--- src/rtl/common_types.sv ---
`default_nettype none
// ============================================================================
// Module      : common_types (package)
// Description : Shared types for the 6502 instruction encoder: address/data
//               widths, bus direction, mnemonic and addressing-mode enums,
//               encoder FSM states and an instruction-length helper.
// Revision    : 1.0 - initial release
// ============================================================================
package common_types;

    typedef logic [15:0] addr_t;
    typedef logic [7:0]  data_t;

    typedef enum logic {
        READ  = 1'b0,
        WRITE = 1'b1
    } rw_t;

    // Mnemonics grouped by their opcode family so the encoder can decode them
    // by range; _uopc_ marks an unknown/unsupported mnemonic.
    typedef enum logic [5:0] {
        ORA, AND, EOR, ADC, STA, LDA, CMP, SBC,
        ASL, ROL, LSR, ROR, STX, LDX, DEC, INC,
        BIT, JMP, STY, LDY, CPY, CPX,
        BPL, BMI, BVC, BVS, BCC, BCS, BNE, BEQ,
        JSR,
        BRK, PHP, CLC, PLP, SEC, RTI, PHA, CLI, RTS, PLA, SEI, DEY, TXA,
        TYA, TXS, TAY, TAX, CLV, TSX, INY, DEX, CLD, INX, NOP, SED,
        HLT, _uopc_
    } opc_t;

    // INDY is used as the absolute-indirect form (only JMP accepts it).
    typedef enum logic [3:0] {
        IMP, ACC, IMM, ZP, ZPX, ZPY, IXID, IDIX, REL,
        ABS, ABSX, ABSY, INDY, _uaddmod_
    } addmod_t;

    typedef enum logic [1:0] {
        IDLE    = 2'd0,
        EMIT_OP = 2'd1,
        EMIT_LO = 2'd2,
        EMIT_HI = 2'd3
    } enc_state_t;

    // Instruction length in bytes implied by the addressing mode alone.
    function automatic logic [1:0] mode_length(input addmod_t m);
        logic [1:0] len;
        case (m)
            IMP, ACC:                          len = 2'd1;
            IMM, ZP, ZPX, ZPY, IXID, IDIX, REL: len = 2'd2;
            ABS, ABSX, ABSY, INDY:             len = 2'd3;
            default:                           len = 2'd1;
        endcase
        return len;
    endfunction

endpackage
`default_nettype wire

--- src/rtl/opc_encode.sv ---
`default_nettype none
// ============================================================================
// Module      : opc_encode
// Description : Combinational NMOS 6502 opcode encoder. Maps a mnemonic and
//               addressing mode to the opcode byte, instruction length and a
//               legality flag for the pair.
// Revision    : 1.0 - initial release
// ============================================================================
module opc_encode
    import common_types::*;
(
    input  opc_t       i_opc,
    input  addmod_t    i_mode,
    output data_t      o_byte,
    output logic [1:0] o_length,
    output logic       o_legal
);

    localparam logic [2:0] c_K_BAD = 3'd0;  // unknown mnemonic
    localparam logic [2:0] c_K_G1  = 3'd1;  // aaabbb01 ALU group
    localparam logic [2:0] c_K_G2  = 3'd2;  // aaabbb10 shift/X group
    localparam logic [2:0] c_K_G0  = 3'd3;  // aaabbb00 BIT/Y/compare group
    localparam logic [2:0] c_K_BR  = 3'd4;  // xxy10000 branches
    localparam logic [2:0] c_K_JMP = 3'd5;
    localparam logic [2:0] c_K_JSR = 3'd6;
    localparam logic [2:0] c_K_IMP = 3'd7;  // single-byte table

    logic [2:0] w_kind;
    logic [2:0] w_aaa;
    logic [2:0] w_bbb;
    logic       w_ok;
    data_t      w_tbl;

    // Classify the mnemonic into its opcode family and extract its aaa field.
    always_comb begin
        w_kind = c_K_BAD;
        w_aaa  = 3'd0;
        w_tbl  = 8'h00;
        case (i_opc)
            ORA: begin w_kind = c_K_G1; w_aaa = 3'd0; end
            AND: begin w_kind = c_K_G1; w_aaa = 3'd1; end
            EOR: begin w_kind = c_K_G1; w_aaa = 3'd2; end
            ADC: begin w_kind = c_K_G1; w_aaa = 3'd3; end
            STA: begin w_kind = c_K_G1; w_aaa = 3'd4; end
            LDA: begin w_kind = c_K_G1; w_aaa = 3'd5; end
            CMP: begin w_kind = c_K_G1; w_aaa = 3'd6; end
            SBC: begin w_kind = c_K_G1; w_aaa = 3'd7; end
            ASL: begin w_kind = c_K_G2; w_aaa = 3'd0; end
            ROL: begin w_kind = c_K_G2; w_aaa = 3'd1; end
            LSR: begin w_kind = c_K_G2; w_aaa = 3'd2; end
            ROR: begin w_kind = c_K_G2; w_aaa = 3'd3; end
            STX: begin w_kind = c_K_G2; w_aaa = 3'd4; end
            LDX: begin w_kind = c_K_G2; w_aaa = 3'd5; end
            DEC: begin w_kind = c_K_G2; w_aaa = 3'd6; end
            INC: begin w_kind = c_K_G2; w_aaa = 3'd7; end
            BIT: begin w_kind = c_K_G0; w_aaa = 3'd1; end
            STY: begin w_kind = c_K_G0; w_aaa = 3'd4; end
            LDY: begin w_kind = c_K_G0; w_aaa = 3'd5; end
            CPY: begin w_kind = c_K_G0; w_aaa = 3'd6; end
            CPX: begin w_kind = c_K_G0; w_aaa = 3'd7; end
            BPL: begin w_kind = c_K_BR; w_aaa = 3'd0; end
            BMI: begin w_kind = c_K_BR; w_aaa = 3'd1; end
            BVC: begin w_kind = c_K_BR; w_aaa = 3'd2; end
            BVS: begin w_kind = c_K_BR; w_aaa = 3'd3; end
            BCC: begin w_kind = c_K_BR; w_aaa = 3'd4; end
            BCS: begin w_kind = c_K_BR; w_aaa = 3'd5; end
            BNE: begin w_kind = c_K_BR; w_aaa = 3'd6; end
            BEQ: begin w_kind = c_K_BR; w_aaa = 3'd7; end
            JMP: w_kind = c_K_JMP;
            JSR: w_kind = c_K_JSR;
            BRK: begin w_kind = c_K_IMP; w_tbl = 8'h00; end
            PHP: begin w_kind = c_K_IMP; w_tbl = 8'h08; end
            CLC: begin w_kind = c_K_IMP; w_tbl = 8'h18; end
            PLP: begin w_kind = c_K_IMP; w_tbl = 8'h28; end
            SEC: begin w_kind = c_K_IMP; w_tbl = 8'h38; end
            RTI: begin w_kind = c_K_IMP; w_tbl = 8'h40; end
            PHA: begin w_kind = c_K_IMP; w_tbl = 8'h48; end
            CLI: begin w_kind = c_K_IMP; w_tbl = 8'h58; end
            RTS: begin w_kind = c_K_IMP; w_tbl = 8'h60; end
            PLA: begin w_kind = c_K_IMP; w_tbl = 8'h68; end
            SEI: begin w_kind = c_K_IMP; w_tbl = 8'h78; end
            DEY: begin w_kind = c_K_IMP; w_tbl = 8'h88; end
            TXA: begin w_kind = c_K_IMP; w_tbl = 8'h8A; end
            TYA: begin w_kind = c_K_IMP; w_tbl = 8'h98; end
            TXS: begin w_kind = c_K_IMP; w_tbl = 8'h9A; end
            TAY: begin w_kind = c_K_IMP; w_tbl = 8'hA8; end
            TAX: begin w_kind = c_K_IMP; w_tbl = 8'hAA; end
            CLV: begin w_kind = c_K_IMP; w_tbl = 8'hB8; end
            TSX: begin w_kind = c_K_IMP; w_tbl = 8'hBA; end
            INY: begin w_kind = c_K_IMP; w_tbl = 8'hC8; end
            DEX: begin w_kind = c_K_IMP; w_tbl = 8'hCA; end
            CLD: begin w_kind = c_K_IMP; w_tbl = 8'hD8; end
            INX: begin w_kind = c_K_IMP; w_tbl = 8'hE8; end
            NOP: begin w_kind = c_K_IMP; w_tbl = 8'hEA; end
            SED: begin w_kind = c_K_IMP; w_tbl = 8'hF8; end
            HLT: begin w_kind = c_K_IMP; w_tbl = 8'h02; end
            default: w_kind = c_K_BAD;
        endcase
    end

    // Pick the bbb field for the mode, check the pair is a real NMOS opcode
    // and assemble the byte.
    always_comb begin
        w_bbb    = 3'd0;
        w_ok     = 1'b0;
        o_byte   = 8'h00;
        o_length = mode_length(i_mode);
        case (w_kind)
            c_K_G1: begin
                w_ok = 1'b1;
                case (i_mode)
                    IXID:    w_bbb = 3'd0;
                    ZP:      w_bbb = 3'd1;
                    IMM:     begin w_bbb = 3'd2; w_ok = (i_opc != STA); end
                    ABS:     w_bbb = 3'd3;
                    IDIX:    w_bbb = 3'd4;
                    ZPX:     w_bbb = 3'd5;
                    ABSY:    w_bbb = 3'd6;
                    ABSX:    w_bbb = 3'd7;
                    default: w_ok  = 1'b0;
                endcase
                o_byte = {w_aaa, w_bbb, 2'b01};
            end
            c_K_G2: begin
                // STX/LDX (aaa 4/5) index with Y where the others use X.
                case (i_mode)
                    IMM:     begin w_bbb = 3'd0; w_ok = (w_aaa == 3'd5); end
                    ZP:      begin w_bbb = 3'd1; w_ok = 1'b1; end
                    ACC:     begin w_bbb = 3'd2; w_ok = (w_aaa < 3'd4); end
                    ABS:     begin w_bbb = 3'd3; w_ok = 1'b1; end
                    ZPX:     begin w_bbb = 3'd5; w_ok = (w_aaa != 3'd4) && (w_aaa != 3'd5); end
                    ZPY:     begin w_bbb = 3'd5; w_ok = (w_aaa == 3'd4) || (w_aaa == 3'd5); end
                    ABSX:    begin w_bbb = 3'd7; w_ok = (w_aaa != 3'd4) && (w_aaa != 3'd5); end
                    ABSY:    begin w_bbb = 3'd7; w_ok = (w_aaa == 3'd5); end
                    default: w_ok = 1'b0;
                endcase
                o_byte = {w_aaa, w_bbb, 2'b10};
            end
            c_K_G0: begin
                case (i_mode)
                    IMM:     begin w_bbb = 3'd0; w_ok = (w_aaa >= 3'd5); end
                    ZP:      begin w_bbb = 3'd1; w_ok = 1'b1; end
                    ABS:     begin w_bbb = 3'd3; w_ok = 1'b1; end
                    ZPX:     begin w_bbb = 3'd5; w_ok = (w_aaa == 3'd4) || (w_aaa == 3'd5); end
                    ABSX:    begin w_bbb = 3'd7; w_ok = (w_aaa == 3'd5); end
                    default: w_ok = 1'b0;
                endcase
                o_byte = {w_aaa, w_bbb, 2'b00};
            end
            c_K_BR: begin
                w_ok   = (i_mode == REL);
                o_byte = {w_aaa, 5'b10000};
            end
            c_K_JMP: begin
                w_ok   = (i_mode == ABS) || (i_mode == INDY);
                o_byte = (i_mode == INDY) ? 8'h6C : 8'h4C;
            end
            c_K_JSR: begin
                w_ok   = (i_mode == ABS);
                o_byte = 8'h20;
            end
            c_K_IMP: begin
                w_ok   = (i_mode == IMP);
                o_byte = w_tbl;
            end
            default: w_ok = 1'b0;
        endcase
        o_legal = w_ok;
    end

endmodule
`default_nettype wire

--- src/rtl/instr_encoder.sv ---
`default_nettype none
// ============================================================================
// Module      : instr_encoder
// Description : Accepts 6502 instruction descriptors and writes the encoded
//               bytes (opcode, operand low, operand high) one per cycle to a
//               byte-wide memory port, advancing a 16-bit write pointer.
// Revision    : 1.0 - initial release
// ============================================================================
module instr_encoder
    import common_types::*;
#(
    parameter addr_t RESET_ORG = 16'h0000
) (
    input  logic    clk,
    input  logic    rst,
    input  logic    org_valid,
    input  addr_t   org_addr,
    input  logic    in_valid,
    output logic    in_ready,
    input  opc_t    in_opc,
    input  addmod_t in_mode,
    input  addr_t   in_operand,
    output addr_t   mem_addr,
    output data_t   mem_data,
    output rw_t     mem_rw,
    output logic    mem_we,
    output logic    err,
    output addr_t   pc
);

    enc_state_t r_state;
    enc_state_t w_next_state;

    addr_t      r_pc;
    data_t      r_opcode;
    logic [1:0] r_len;
    addr_t      r_operand;
    addr_t      r_mem_addr;
    data_t      r_mem_data;
    rw_t        r_mem_rw;
    logic       r_mem_we;
    logic       r_err;

    data_t      w_enc_byte;
    logic [1:0] w_enc_len;
    logic       w_enc_legal;
    logic       w_idle;
    logic       w_accept;
    logic       w_emit;
    data_t      w_emit_data;

    opc_encode u_opc_encode (
        .i_opc    (in_opc),
        .i_mode   (in_mode),
        .o_byte   (w_enc_byte),
        .o_length (w_enc_len),
        .o_legal  (w_enc_legal)
    );

    assign w_idle   = (r_state == IDLE);
    assign w_accept = in_valid && w_idle;
    assign w_emit   = !w_idle;

    // State register.
    always_ff @(posedge clk) begin
        if (rst) begin
            r_state <= IDLE;
        end else begin
            r_state <= w_next_state;
        end
    end

    // Next state and the byte the current emit state puts on the bus.
    always_comb begin
        w_next_state = r_state;
        w_emit_data  = r_opcode;
        case (r_state)
            IDLE: begin
                if (w_accept && w_enc_legal) begin
                    w_next_state = EMIT_OP;
                end
            end
            EMIT_OP: begin
                w_emit_data = r_opcode;
                if (r_len == 2'd1) begin
                    w_next_state = IDLE;
                end else begin
                    w_next_state = EMIT_LO;
                end
            end
            EMIT_LO: begin
                w_emit_data = r_operand[7:0];
                if (r_len == 2'd2) begin
                    w_next_state = IDLE;
                end else begin
                    w_next_state = EMIT_HI;
                end
            end
            EMIT_HI: begin
                w_emit_data  = r_operand[15:8];
                w_next_state = IDLE;
            end
            default: w_next_state = IDLE;
        endcase
    end

    // Datapath: write pointer, latched instruction and registered bus/err.
    // Each emit state's byte is registered at the end of that state, so a
    // reset during a later state cancels every byte not yet registered.
    always_ff @(posedge clk) begin
        if (rst) begin
            r_pc       <= RESET_ORG;
            r_opcode   <= 8'h00;
            r_len      <= 2'd0;
            r_operand  <= 16'h0000;
            r_mem_addr <= 16'h0000;
            r_mem_data <= 8'h00;
            r_mem_rw   <= READ;
            r_mem_we   <= 1'b0;
            r_err      <= 1'b0;
        end else begin
            r_err    <= w_accept && !w_enc_legal;
            r_mem_we <= w_emit;
            r_mem_rw <= w_emit ? WRITE : READ;
            if (w_emit) begin
                r_mem_addr <= r_pc;
                r_mem_data <= w_emit_data;
                r_pc       <= r_pc + 16'd1;
            end else begin
                // Origin load applies before the first byte of an
                // instruction accepted in the same cycle.
                if (org_valid) begin
                    r_pc <= org_addr;
                end
                if (w_accept && w_enc_legal) begin
                    r_opcode  <= w_enc_byte;
                    r_len     <= w_enc_len;
                    r_operand <= in_operand;
                end
            end
        end
    end

    assign in_ready = w_idle;
    assign mem_addr = r_mem_addr;
    assign mem_data = r_mem_data;
    assign mem_rw   = r_mem_rw;
    assign mem_we   = r_mem_we;
    assign err      = r_err;
    assign pc       = r_pc;

endmodule
`default_nettype wire

--- config.mk ---
export PLATFORM = ihp-sg13g2
export DESIGN_NAME = instr_encoder
export DESIGN_NICKNAME = d
export VERILOG_FILES = /design/src/rtl/common_types.sv /design/src/rtl/opc_encode.sv /design/src/rtl/instr_encoder.sv
export SDC_FILE = /design/constraint.sdc
export NUM_CORES = 1
export LEC_CHECK = 0
export BUFFER_PORTS_ARGS = -buffer_cell sg13g2_buf_2
export CORE_AREA = 20 20 116 213
export CTS_BUF_LIST = sg13g2_buf_8
export CTS_CLUSTER_DIAMETER = 80
export DETAILED_ROUTE_END_ITERATION = 6
export DIE_AREA = 0 0 136 233
export GPL_ROUTABILITY_DRIVEN = 0
export GPL_TIMING_DRIVEN = 0
export PLACE_DENSITY = 0.71
export SKIP_CTS_REPAIR_TIMING = 1
export SYNTH_ARGS = -nofsm -noshare
export SYNTH_HDL_FRONTEND = slang
export SYNTH_HIERARCHICAL = 1
export SYNTH_SLANG_ARGS = --single-unit
--- constraint.sdc ---
create_clock -name clk -period 2.8 [get_ports clk]
set_input_delay 0 -clock clk [delete_from_list [all_inputs] [get_ports clk]]
set_output_delay 0 -clock clk [all_outputs]
set_load 0.03 [all_outputs]
# After elaboration in Yosys (flattened, before gate mapping)

Memories as Yosys holds them, arrays and structs flattened. A register that Yosys moved wholly into a read port is not among the register bits.
Cells that the tools add are included.

Memories: 1
Register bits after elaboration: 69
Output and inout bits: 44
Bits in read-only memories: 32

Memory list:

| memory          | depth | width | read ports | clocked after Yosys merged registers in | write ports | line               | source |
|---|---|---|---|---|---|---|---|
| (no name shown) | 16    | 2     | 1          | 1                                       | 0           | common_types.sv:48 | `case (m)` |

Reductions and logical operators: 30
Equality and inequality tests: 87
Multiplexer cells: 20
$lt $le $gt $ge: 2
Add/subtract/negate cells: 1

Operator list:

| operator                                       | count |
|---|---|
| one-hot mux 8 bit (25 select lines)            | 1 |
| == test 6 bit (second input constant)          | 25 |
| == test 6 x 5 -> 1 bit (second input constant) | 16 |
| one-hot mux 3 bit (7 select lines)             | 3 |
| one-hot mux 8 bit (7 select lines)             | 1 |
| == test 6 x 4 -> 1 bit (second input constant) | 8 |
| two-way mux 16 bit                             | 2 |
| OR reduction 26 bit                            | 1 |
| == test 6 x 3 -> 1 bit (second input constant) | 4 |
| OR reduction 8 bit                             | 3 |
| == test 4 bit (second input constant)          | 5 |
| OR reduction 4 bit                             | 5 |
| == test 3 bit (second input constant)          | 6 |
| adder 16 x 1 -> 16 bit (second input constant) | 1 |
| == test 4 x 3 -> 1 bit (second input constant) | 4 |
| one-hot mux 8 bit (2 select lines)             | 1 |
| one-hot mux 3 bit (5 select lines)             | 1 |
| == test 6 x 2 -> 1 bit (second input constant) | 2 |
| one-hot mux 3 bit (4 select lines)             | 1 |
| OR reduction 2 bit                             | 5 |
| == test 4 x 2 -> 1 bit (second input constant) | 2 |
| one-hot mux 2 bit (4 select lines)             | 1 |
| one-hot mux 1 bit (7 select lines)             | 1 |
| OR reduction 7 bit                             | 1 |
| 27 further kinds                               | 40 |

# Logic depth before layout (Yosys ltp)

Gate-level depths: netlist of run 1.

Depth in word-level cells: 10
Depth in mapped cells: 13

# Hierarchy

The synthesis of run 1 kept the hierarchy.

Modules (own cells, without submodules):

| module        | area each (sq um) | sequential area each (sq um) | times used | cells an instance |
|---|---|---|---|---|
| instr_encoder | 6299.3            | 3429.2                       | 1          | 367 |
| opc_encode    | 1699.9            | 0.0                          | 1          | 181 |

# Worst setup path before layout of run 1

OpenSTA, ideal clock, no wires.

Kind: input to register
Start point: in in_opc[2]
End point: reg r_len[1]
Arrival: 1.312 ns
Path slack: 1.361 ns
Stages: 13
Cell sequence: buf_8 nor2b_2 a22oi_1 or2_1 a221oi_1 nand3_1 or4_1 nand2_1 or2_1 buf_4 buf_4 nand2_1 a21oi_1

Word-level cells in the longest chain between the ends: 9
Elaborated cells on any way between the ends: 93
Those cells by class: order compare (2); eq/ne (68); mux (6); reduce/logical (17)

Ends and longest elaborated chain:

| what                                                       | line                 | source |
|---|---|---|
| start: declaration                                         | instr_encoder.sv:20  | `input opc_t in_opc,` |
| branches (longest 6 deep; another with < comparator 3 bit) | -                    |  |
| one-hot mux 1 bit (7 select lines) (*)                     | opc_encode.sv:108    | `case (w_kind)` |
| via w_enc_legal                                            | instr_encoder.sv:46  | `logic w_enc_legal;` |
| logical AND 1 bit (*)                                      | instr_encoder.sv:135 | `if (w_accept && w_enc_legal) begin` |
| AND reduction 2 bit (no source line) (*)                   | -                    |  |
| end: declaration                                           | instr_encoder.sv:36  | `logic [1:0] r_len;` |

Mark *: on every way through the listed nets, which the timed path passes.
A chain may end at the register's enable or synchronous reset.

# Final worst setup path of run 1

Start point: in in_opc[2]
End point: reg r_opcode[7]

Word-level cells in the longest chain between the ends: 9
Elaborated cells on any way between the ends: 95
Those cells by class: order compare (2); eq/ne (68); mux (8); reduce/logical (17)

Ends and longest elaborated chain:

| what                                                       | line                 | source |
|---|---|---|
| branches (longest 6 deep; another with < comparator 3 bit) | -                    |  |
| one-hot mux 1 bit (7 select lines) (*)                     | opc_encode.sv:108    |  |
| via w_enc_legal                                            | instr_encoder.sv:46  |  |
| logical AND 1 bit (*)                                      | instr_encoder.sv:135 |  |
| AND reduction 2 bit (no source line) (*)                   | -                    |  |
| end signal: assignment                                     | instr_encoder.sv:136 | `r_opcode <= w_enc_byte;` |
| end: declaration                                           | instr_encoder.sv:35  | `data_t r_opcode;` |

Marked as above.

==> metrics, run 1 <==
Layout Utilization=0.581; number of vias in the routed layout=4956; first-pass GRT wire length=32600 um; crit path cell chain=buf_8, buf_1, nor2_1, nand4_1, nor3_1, a221oi_1, nand3_1, or4_1, nand2_1, nor2_2, buf_4, buf_1, nand2_1, a21oi_1; delay-heaviest family, CP=simple AND/OR/NAND/NOR gates; Sink Count=70; Critical Path Start Type=primary input; drt drc=0; Worst path slowest cell=nor3_1; PwrDens=244 nW/um^2; post-synthesis register bit count=70; max-slew violations=0; antenna fix cells=0; IO buf count=86; WL Metal3=7780 um; setup tns final=0 ps; gr ovfl total=0; TritonCTS clock tree=done; failing checks=max-fanout violations; wire length on Metal4=2520 um; vias per std cell=6.20; Layout area overhead=31.1%; largest net degree at the start of global routing=17; post-route Metal2 wirelength=11600 um; Area contributors post-synth=dfrbpq_1 43%, nand2_1 9.5%, a21oi_1 8.6%; Routed Antenna Nets=0; Clk Latency, worst-skew pair=230 ps; max-cap violation count=0; initial antenna violation count=0; setup violators final=0; synthesized cell area=8000 sq um; Layout Skew=6.52 ps; min Tclk post-route=2260 ps; wire length per cell=27.4 um; Final Hold Slack=3.60 ps; max layer used=Metal4; Final Cycle Share=0.808; DRT iter0 DRCs=469; most frequent cells in the layout=105 x nand2_1, 94 x buf_2, 76 x a21oi_1, 70 x dfrbpq_1, 70 x tiehi; Critical Path RT=2890 ps; RSZ-0062 raised after global routing=no; CTS Buf Count=17; WL final=21900 um; max-fanout violation count=1; cell taking the most area after synthesis=dfrbpq_1; non-filler cells, final=800; DP Cell Count=746; Worst Hold Class=primary input to register; Yosys warning count=4; layout cell share with drive strength beyond 1=0.160; most common cell after layout, fill and taps aside=nand2_1; Peak supply drop=1.83 mV; WP buf/inv=4; die area=31700 sq um; Die Y=233 um; CTS max path bufs=2; FMAX=442 MHz; die width=136 um; I/O pins=90; WS Path Type=primary input to register; H-tree levels=4; max incr delay on CP=370 ps; Tapcells=0; Leakage Power=522 nW; Starting Density=0.443; syn avg cell area=14.6 sq um; CP Capture Type=register; CP Max Fanout=8; Worst Tran Pin Value=529 ps; CTS root buf=buf_8; total track usage=0.0962; register area share after synthesis=0.429; outcome=finished with violations; Overall Power=0.00255 W; Synth Instances=548; CP Data Arrival Time=2360 ps; Fin. Hold Viols=0; post-DP HPWL=18100 um; layout net count=838; vias in the first global route=4570; Synth cell types=34; Worst-path clk slew=30 ps; drt pass-1 iters=5; num rows=50; Worst slew margin=0.789; Placeable Area=18100 sq um; area share of the largest cell type after synthesis=0.429
## synth_stat cells (all sizes together)
| library cell | n |
|---|---|
| nand2 | 105 |
| a21oi | 76 |
| dfrbpq | 70 |
| buf | 45 |
| o21ai | 42 |
| nor2 | 31 |
| nor2b | 22 |
| nor3 | 19 |
| nor4 | 18 |
| inv | 16 |
| a22oi | 14 |
| nand3 | 14 |
| nand2b | 12 |
| a221oi | 9 |
| and2 | 8 |
| mux4 | 8 |
| or2 | 7 |
| a21o | 6 |
| nand3b | 6 |
| nand4 | 6 |
| mux2 | 4 |
| or4 | 3 |
| and3 | 2 |
| or3 | 2 |
| and4 | 1 |
| tiehi | 1 |
| xor2 | 1 |
## per-stage QoR
stage / cell area [sq um] / setup slack [ps]
after floorplan: 8500 / 1360
after global placement: 9280 / 803
after detailed placement: 9590 / 372
after CTS: 10000 / 616
after global routing: 10500 / 382
final: 10500 / 538
## path summary, 6_finish.rpt
kind / from / to / slack [ps] / depth (start not counted)
setup / recovery: in_opc[2] / r_opcode[7] / 540 / 14
hold / removal: org_addr[7] / pc[7] / 4 / 3
setup reg to reg: r_state[1] / pc[9] / 1290 / 9
hold reg to reg: mem_addr[9] / mem_addr[9] / 290 / 2
## cell type report
class	count	area, sq um
buffer	45	439
clock buffer	17	401
clock inverter	10	54.4
fill	1023	7560
inverter	16	92.5
multi-input combinational	416	4030
sequential	70	3430
tie	70	508
timing repair buffer	156	1530
## logic make-up after synthesis
group                     synth area share
AOI/OAI and AO/OA                    0.179
xor gates and xnor gates           0.00181
buffers and inverters               0.0665
other                             0.000907
and+or+nand+nor                      0.276
muxes                               0.0472
DFF                                  0.429
## power breakdown
group | switching, W | internal [W]
Sequential | 0.0000285 | 0.00141
Combinational | 0.000222 | 0.000157
Clock | 0.000286 | 0.000452
Total | 0.000536 | 0.00202
## flip-flops by register name, indices dropped and copies added, names as in the netlist
name / cells
pc: 16
r_len: 2
mem_data: 8
mem_addr: 16
r_state: 2
r_opcode: 8
mem_rw: 1
r_operand: 16
err: 1
## layer usage
metal   GRT usage  up-vias
Metal1          -     2432
Metal2      0.270     2228
Metal3      0.116      296
Metal4     0.0153        0
Metal5          0        -
## worst register-to-register path: cells and delay by family (launching register included)
kind | cells | stage delay, ps
buffers and inverters | 6 | 790
and+or+nand+nor | 2 | 280
DFF | 1 | 170
AOI/OAI and AO/OA | 1 | 140
(Power assumes the default switching activity.)
==> run 2, diff against run 1 <==
--- a/config.mk
+++ b/config.mk
@@ -13,7 +13,7 @@
 export DIE_AREA = 0 0 136 233
 export GPL_ROUTABILITY_DRIVEN = 0
 export GPL_TIMING_DRIVEN = 0
-export PLACE_DENSITY = 0.71
+export PLACE_DENSITY = 0.74
 export SKIP_CTS_REPAIR_TIMING = 1
 export SYNTH_ARGS = -nofsm -noshare
 export SYNTH_HDL_FRONTEND = slang
==> constraint.sdc (replaced) <==
create_clock -name clk -period 1.85 [get_ports clk]
set_input_delay 0 -clock clk [delete_from_list [all_inputs] [get_ports clk]]
set_output_delay 0 -clock clk [all_outputs]
set_load 0.03 [all_outputs]
==> metrics, run 2 (same netlist as run 1, synthesis figures left out) <==
H-tree levels=4; vias in the first global route=4491; Clk Latency, worst-skew pair=230 ps; Worst path slowest cell=nor4_1; filler instances=976; CTS max path bufs=2; CP Capture Type=register; WL final=21800 um; Placeable Area=18100 sq um; die area=31700 sq um; Fin. Hold Viols=0; max-slew violations=0; Leakage Power=527 nW; crit path cell chain=buf_2, buf_1, buf_1, buf_1, buf_1, nor4_1, o21ai_1, o21ai_1, or4_1, nand2_2, nor2_2, buf_8, buf_4, buf_2, nand2_1, a21oi_1; Metal4 usage=0.0180; setup violators final=0; Tapcells=0; DRT iter0 DRCs=434; outcome=finished with violations; Critical Path RT=1950 ps; most frequent cells in the layout=106 x buf_2, 102 x nand2_1, 76 x a21oi_1, 70 x dfrbpq_1, 70 x tiehi; post-DP HPWL=17900 um; delay-heaviest family, CP=buffers and inverters; Routed Antenna Nets=0; IO buf count=86; gr ovfl total=0; Final Cycle Share=0.969; number of vias in the routed layout=5047; CTS root buf=buf_8; antenna fix cells=0; Overall Power=0.00387 W; first-pass GRT wire length=31900 um; Worst-path clk slew=30 ps; busiest grt layer=Metal2; I/O pins=90; Sink Count=70; Worst Tran Pin Value=503 ps; WP buf/inv=8; max-cap violation count=0; largest net degree at the start of global routing=17; Worst R2R Start=r_state[1]; CTS Buf Count=17; CP Launch Point=in_opc[5]; most common cell after layout, fill and taps aside=buf_2; max-fanout violation count=1; TritonCTS clock tree=done; CP Max Fanout=8; total track usage=0.0937; hold path start=org_addr[7]; Critical Path Start Type=primary input; WS Path Type=primary input to register; CP Data Arrival Time=1890 ps; Metal3 global-route usage=0.111; Worst Hold Class=primary input to register; die width=136 um; Worst path most repeated cell=buf_1; vias per std cell=6.28; wire length per cell=27.1 um; initial antenna violation count=0; FMAX=558 MHz; num rows=50; Layout Skew=4.69 ps; Peak supply drop=3.12 mV; drt drc=0; Starting Density=0.443; min Tclk post-route=1790 ps; layout cell share with drive strength beyond 1=0.183; Metal2 Track Usage GR=0.263; failing checks=max-fanout violations; Worst slew margin=0.799; Die Y=233 um; layout net count=842; max incr delay on CP=230 ps; Layout area overhead=31.9%; flop-to-flop setup slack=320 ps; drt pass-1 iters=7; Layout Utilization=0.585; PwrDens=366 nW/um^2
-- run 2: changes by cell type in the layout (fill, tap and decap cells not counted), sizes merged --
cell	before	now
buf	191	198
dlygate4sd3	27	24
-- run 2: cell type report --
cell class | instances | area [sq um] | area share
inverter | 16 | 92.5 | 0.00877
timing repair buffer | 160 | 1570 | 0.149
clock buffer | 17 | 401 | 0.0380
clock inverter | 10 | 54.4 | 0.00516
buffer | 45 | 441 | 0.0418
tie | 70 | 508 | 0.0481
sequential | 70 | 3430 | 0.325
multi-input combinational | 416 | 4060 | 0.384
-- run 2: power by group --
group          switching, W  internal [W]
registers         0.0000443       0.00213
logic              0.000338      0.000241
clock network      0.000425      0.000684
-- run 2: through the flow --
stage | area, sq um | instances | setup WS [ps] | setup TNS, ps | hold slack, ps
2_1_floorplan | 8500 | 617 | 411 | 0 | 90.3
3_3_place_gp | 9280 | 703 | -161 | -1780 | 164
3_5_place_dp | 9590 | 746 | -623 | -10280 | 163
4_1_cts | 10000 | 773 | -367 | -4470 | -85.8
5_1_grt | 10600 | 804 | -51.5 | -85.4 | 0.757
6_report | 10600 | 804 | 58.2 | 0 | 4.64
-- run 2: path summary, 6_finish.rpt --
check,end,depth (start not counted)
setup / recovery,r_opcode[2],16
hold / removal,pc[7],3
setup reg to reg,mem_addr[6],9
hold reg to reg,mem_addr[12],2
-- run 2: per-layer routing --
layer | wire length (um) | part of all wire | vias up
Metal5 | 24 | 0.0011 | -
Metal4 | 2980 | 0.14 | 5
Metal3 | 7710 | 0.35 | 383
Metal2 | 11100 | 0.51 | 2236
Metal1 | - | - | 2423
-- run 2: worst reg2reg max path, stage by stage (launching register included) --
cell,delay [ps]
dfrbpq_1,170
buf_4,120
or2_1,80
buf_2,100
buf_4,110
buf_1,190
buf_2,170
buf_1,220
nand2_1,130
a21oi_1,100
==> run 3, diff against run 2 <==
--- a/config.mk
+++ b/config.mk
@@ -6,11 +6,11 @@
 export NUM_CORES = 1
 export LEC_CHECK = 0
 export BUFFER_PORTS_ARGS = -buffer_cell sg13g2_buf_2
-export CORE_AREA = 20 20 116 213
-export CTS_BUF_LIST = sg13g2_buf_8
+export CORE_AREA = 18 18 114 211
+export CTS_BUF_LIST = sg13g2_buf_4
 export CTS_CLUSTER_DIAMETER = 80
 export DETAILED_ROUTE_END_ITERATION = 6
-export DIE_AREA = 0 0 136 233
+export DIE_AREA = 0 0 132 229
 export GPL_ROUTABILITY_DRIVEN = 0
 export GPL_TIMING_DRIVEN = 0
 export PLACE_DENSITY = 0.74
==> metrics, run 3 (same netlist as run 1, synthesis figures left out) <==
final worst slack=105 ps; reg-to-reg endpoint=mem_addr[6]; initial antenna violation count=0; vias per std cell=6.20; layout net count=849; busiest grt layer=Metal2; gr ovfl total=0; PwrDens=330 nW/um^2; die width=132 um; H-tree levels=4; first-pass GRT wire length=32200 um; drt drc=0; wire length per cell=26.5 um; area post-placement=9590 sq um; vias in the first global route=4699; IO buf count=86; Die Y=229 um; layout cell share with drive strength beyond 1=0.174; most frequent cells in the layout=103 x nand2_1, 102 x buf_2, 76 x a21oi_1, 70 x dfrbpq_1, 70 x tiehi; Starting Density=0.443; failing checks=max-fanout violations; Final Cell Area=10500 sq um; Worst Hold Class=primary input to register; outcome=finished with violations; min Tclk post-route=1740 ps; Peak supply drop=4.31 mV; Critical Path Start Type=primary input; num rows=50; TritonCTS clock tree=done; die area=30200 sq um; CTS root buf=buf_4; Fin. Hold Viols=0; CTS max path bufs=2; pre-CTS WS=-522 ps; max-slew violations=0; Worst slew margin=0.789; DRT iter0 DRCs=572; drt pass-1 iters=5; max-cap violation count=0; most common cell after layout, fill and taps aside=nand2_1; Final Cycle Share=0.943; worst hold stages=3; WL final=21500 um; Worst R2R Start=r_state[1]; Sink Count=70; WS Path Type=primary input to register; Routed Antenna Nets=0; post-DP HPWL=17700 um; Worst-path clk slew=40 ps; R2R cell count=9; Tapcells=0; CTS Buf Count=17; Metal4 usage=0.0228; Clk Latency, worst-skew pair=290 ps; CP Capture Type=register; CP Max Fanout=8; CP Data Arrival Time=1910 ps; Layout area overhead=31.4%; antenna fix cells=0; setup violators final=0; number of vias in the routed layout=5032; largest net degree at the start of global routing=17; I/O pins=90; FMAX=573 MHz; Metal2 Track Usage GR=0.283; total track usage=0.0987; Critical Path RT=2010 ps; Placeable Area=18100 sq um; Layout Skew=4.23 ps; Final Hold Slack=12.0 ps; flop-to-flop setup slack=310 ps; hold endpoint=pc[14]; Metal3 global-route usage=0.115; Leakage Power=521 nW; hold path start=rst; max-fanout violation count=1; Worst Tran Pin Value=528 ps
## run 3: cell types whose count changed in the layout (fill, tap and decap cells not counted), sizes merged
cell	previous run	this run
buf	198	197
dlygate4sd3	24	32
## run 3: worst max-delay path by stage
stage	startpoint	to	slack, ps	cells after the start
after global routing	in_opc[2]	r_operand[5]	-4	15
after detailed placement	in_opc[2]	r_opcode[2]	-520	14
after CTS	in_opc[2]	r_opcode[2]	-230	14
after floorplan	in_opc[2]	r_len[1]	410	13
final	in_opc[2]	r_opcode[3]	110	15
after global placement	in_opc[3]	r_opcode[2]	-110	12
## run 3: cell type report
type | instances | area [sq um]
Inverter | 16 | 92.5
Tie cell | 70 | 508
Sequential cell | 70 | 3430
Clock inverter | 10 | 54.4
Buffer | 45 | 439
Clock buffer | 17 | 247
Timing Repair Buffer | 167 | 1690
Multi-Input combinational cell | 416 | 4050
Fill cell | 1021 | 7540
## run 3: power breakdown
| group | switching [W] | internal, W | total [W] |
|---|---|---|---|
| registers | 0.0000433 | 0.00213 | 0.00217 |
| clock network | 0.000363 | 0.000350 | 0.000714 |
| logic | 0.000340 | 0.000249 | 0.000589 |
## run 3: worst max-delay path: stages
cell and delay, ps:
buf_8 50, buf_1 170, nor2b_2 160, a22oi_1 170, or2_1 150, a221oi_1 150
nand3_1 120, or4_1 230, nand2_1 90, or2_1 90, buf_4 110, buf_4 110
buf_2 140, nand2_1 80, a21oi_1 80
## run 3: routing by layer
metal | wire length [um] | part of all wire | up-vias
Metal2 | 10900 | 0.51 | 2212
Metal5 | 22 | 0.0010 | -
Metal1 | - | - | 2448
Metal4 | 3110 | 0.14 | 12
Metal3 | 7430 | 0.35 | 360
## run 3: per-stage QoR
| stage | total power [W] | util | setup TNS, ps | std cells |
|---|---|---|---|---|
| 2_1_floorplan | 0.00252 | - | 0 | 617 |
| 3_3_place_gp | 0.00268 | 0.514 | -960 | 703 |
| 3_5_place_dp | 0.00272 | 0.531 | -8550 | 746 |
| 4_1_cts | 0.00343 | 0.548 | -2370 | 773 |
| 5_1_grt | 0.00360 | 0.582 | -5.08 | 811 |
| 6_report | 0.00347 | 0.582 | 0 | 811 |
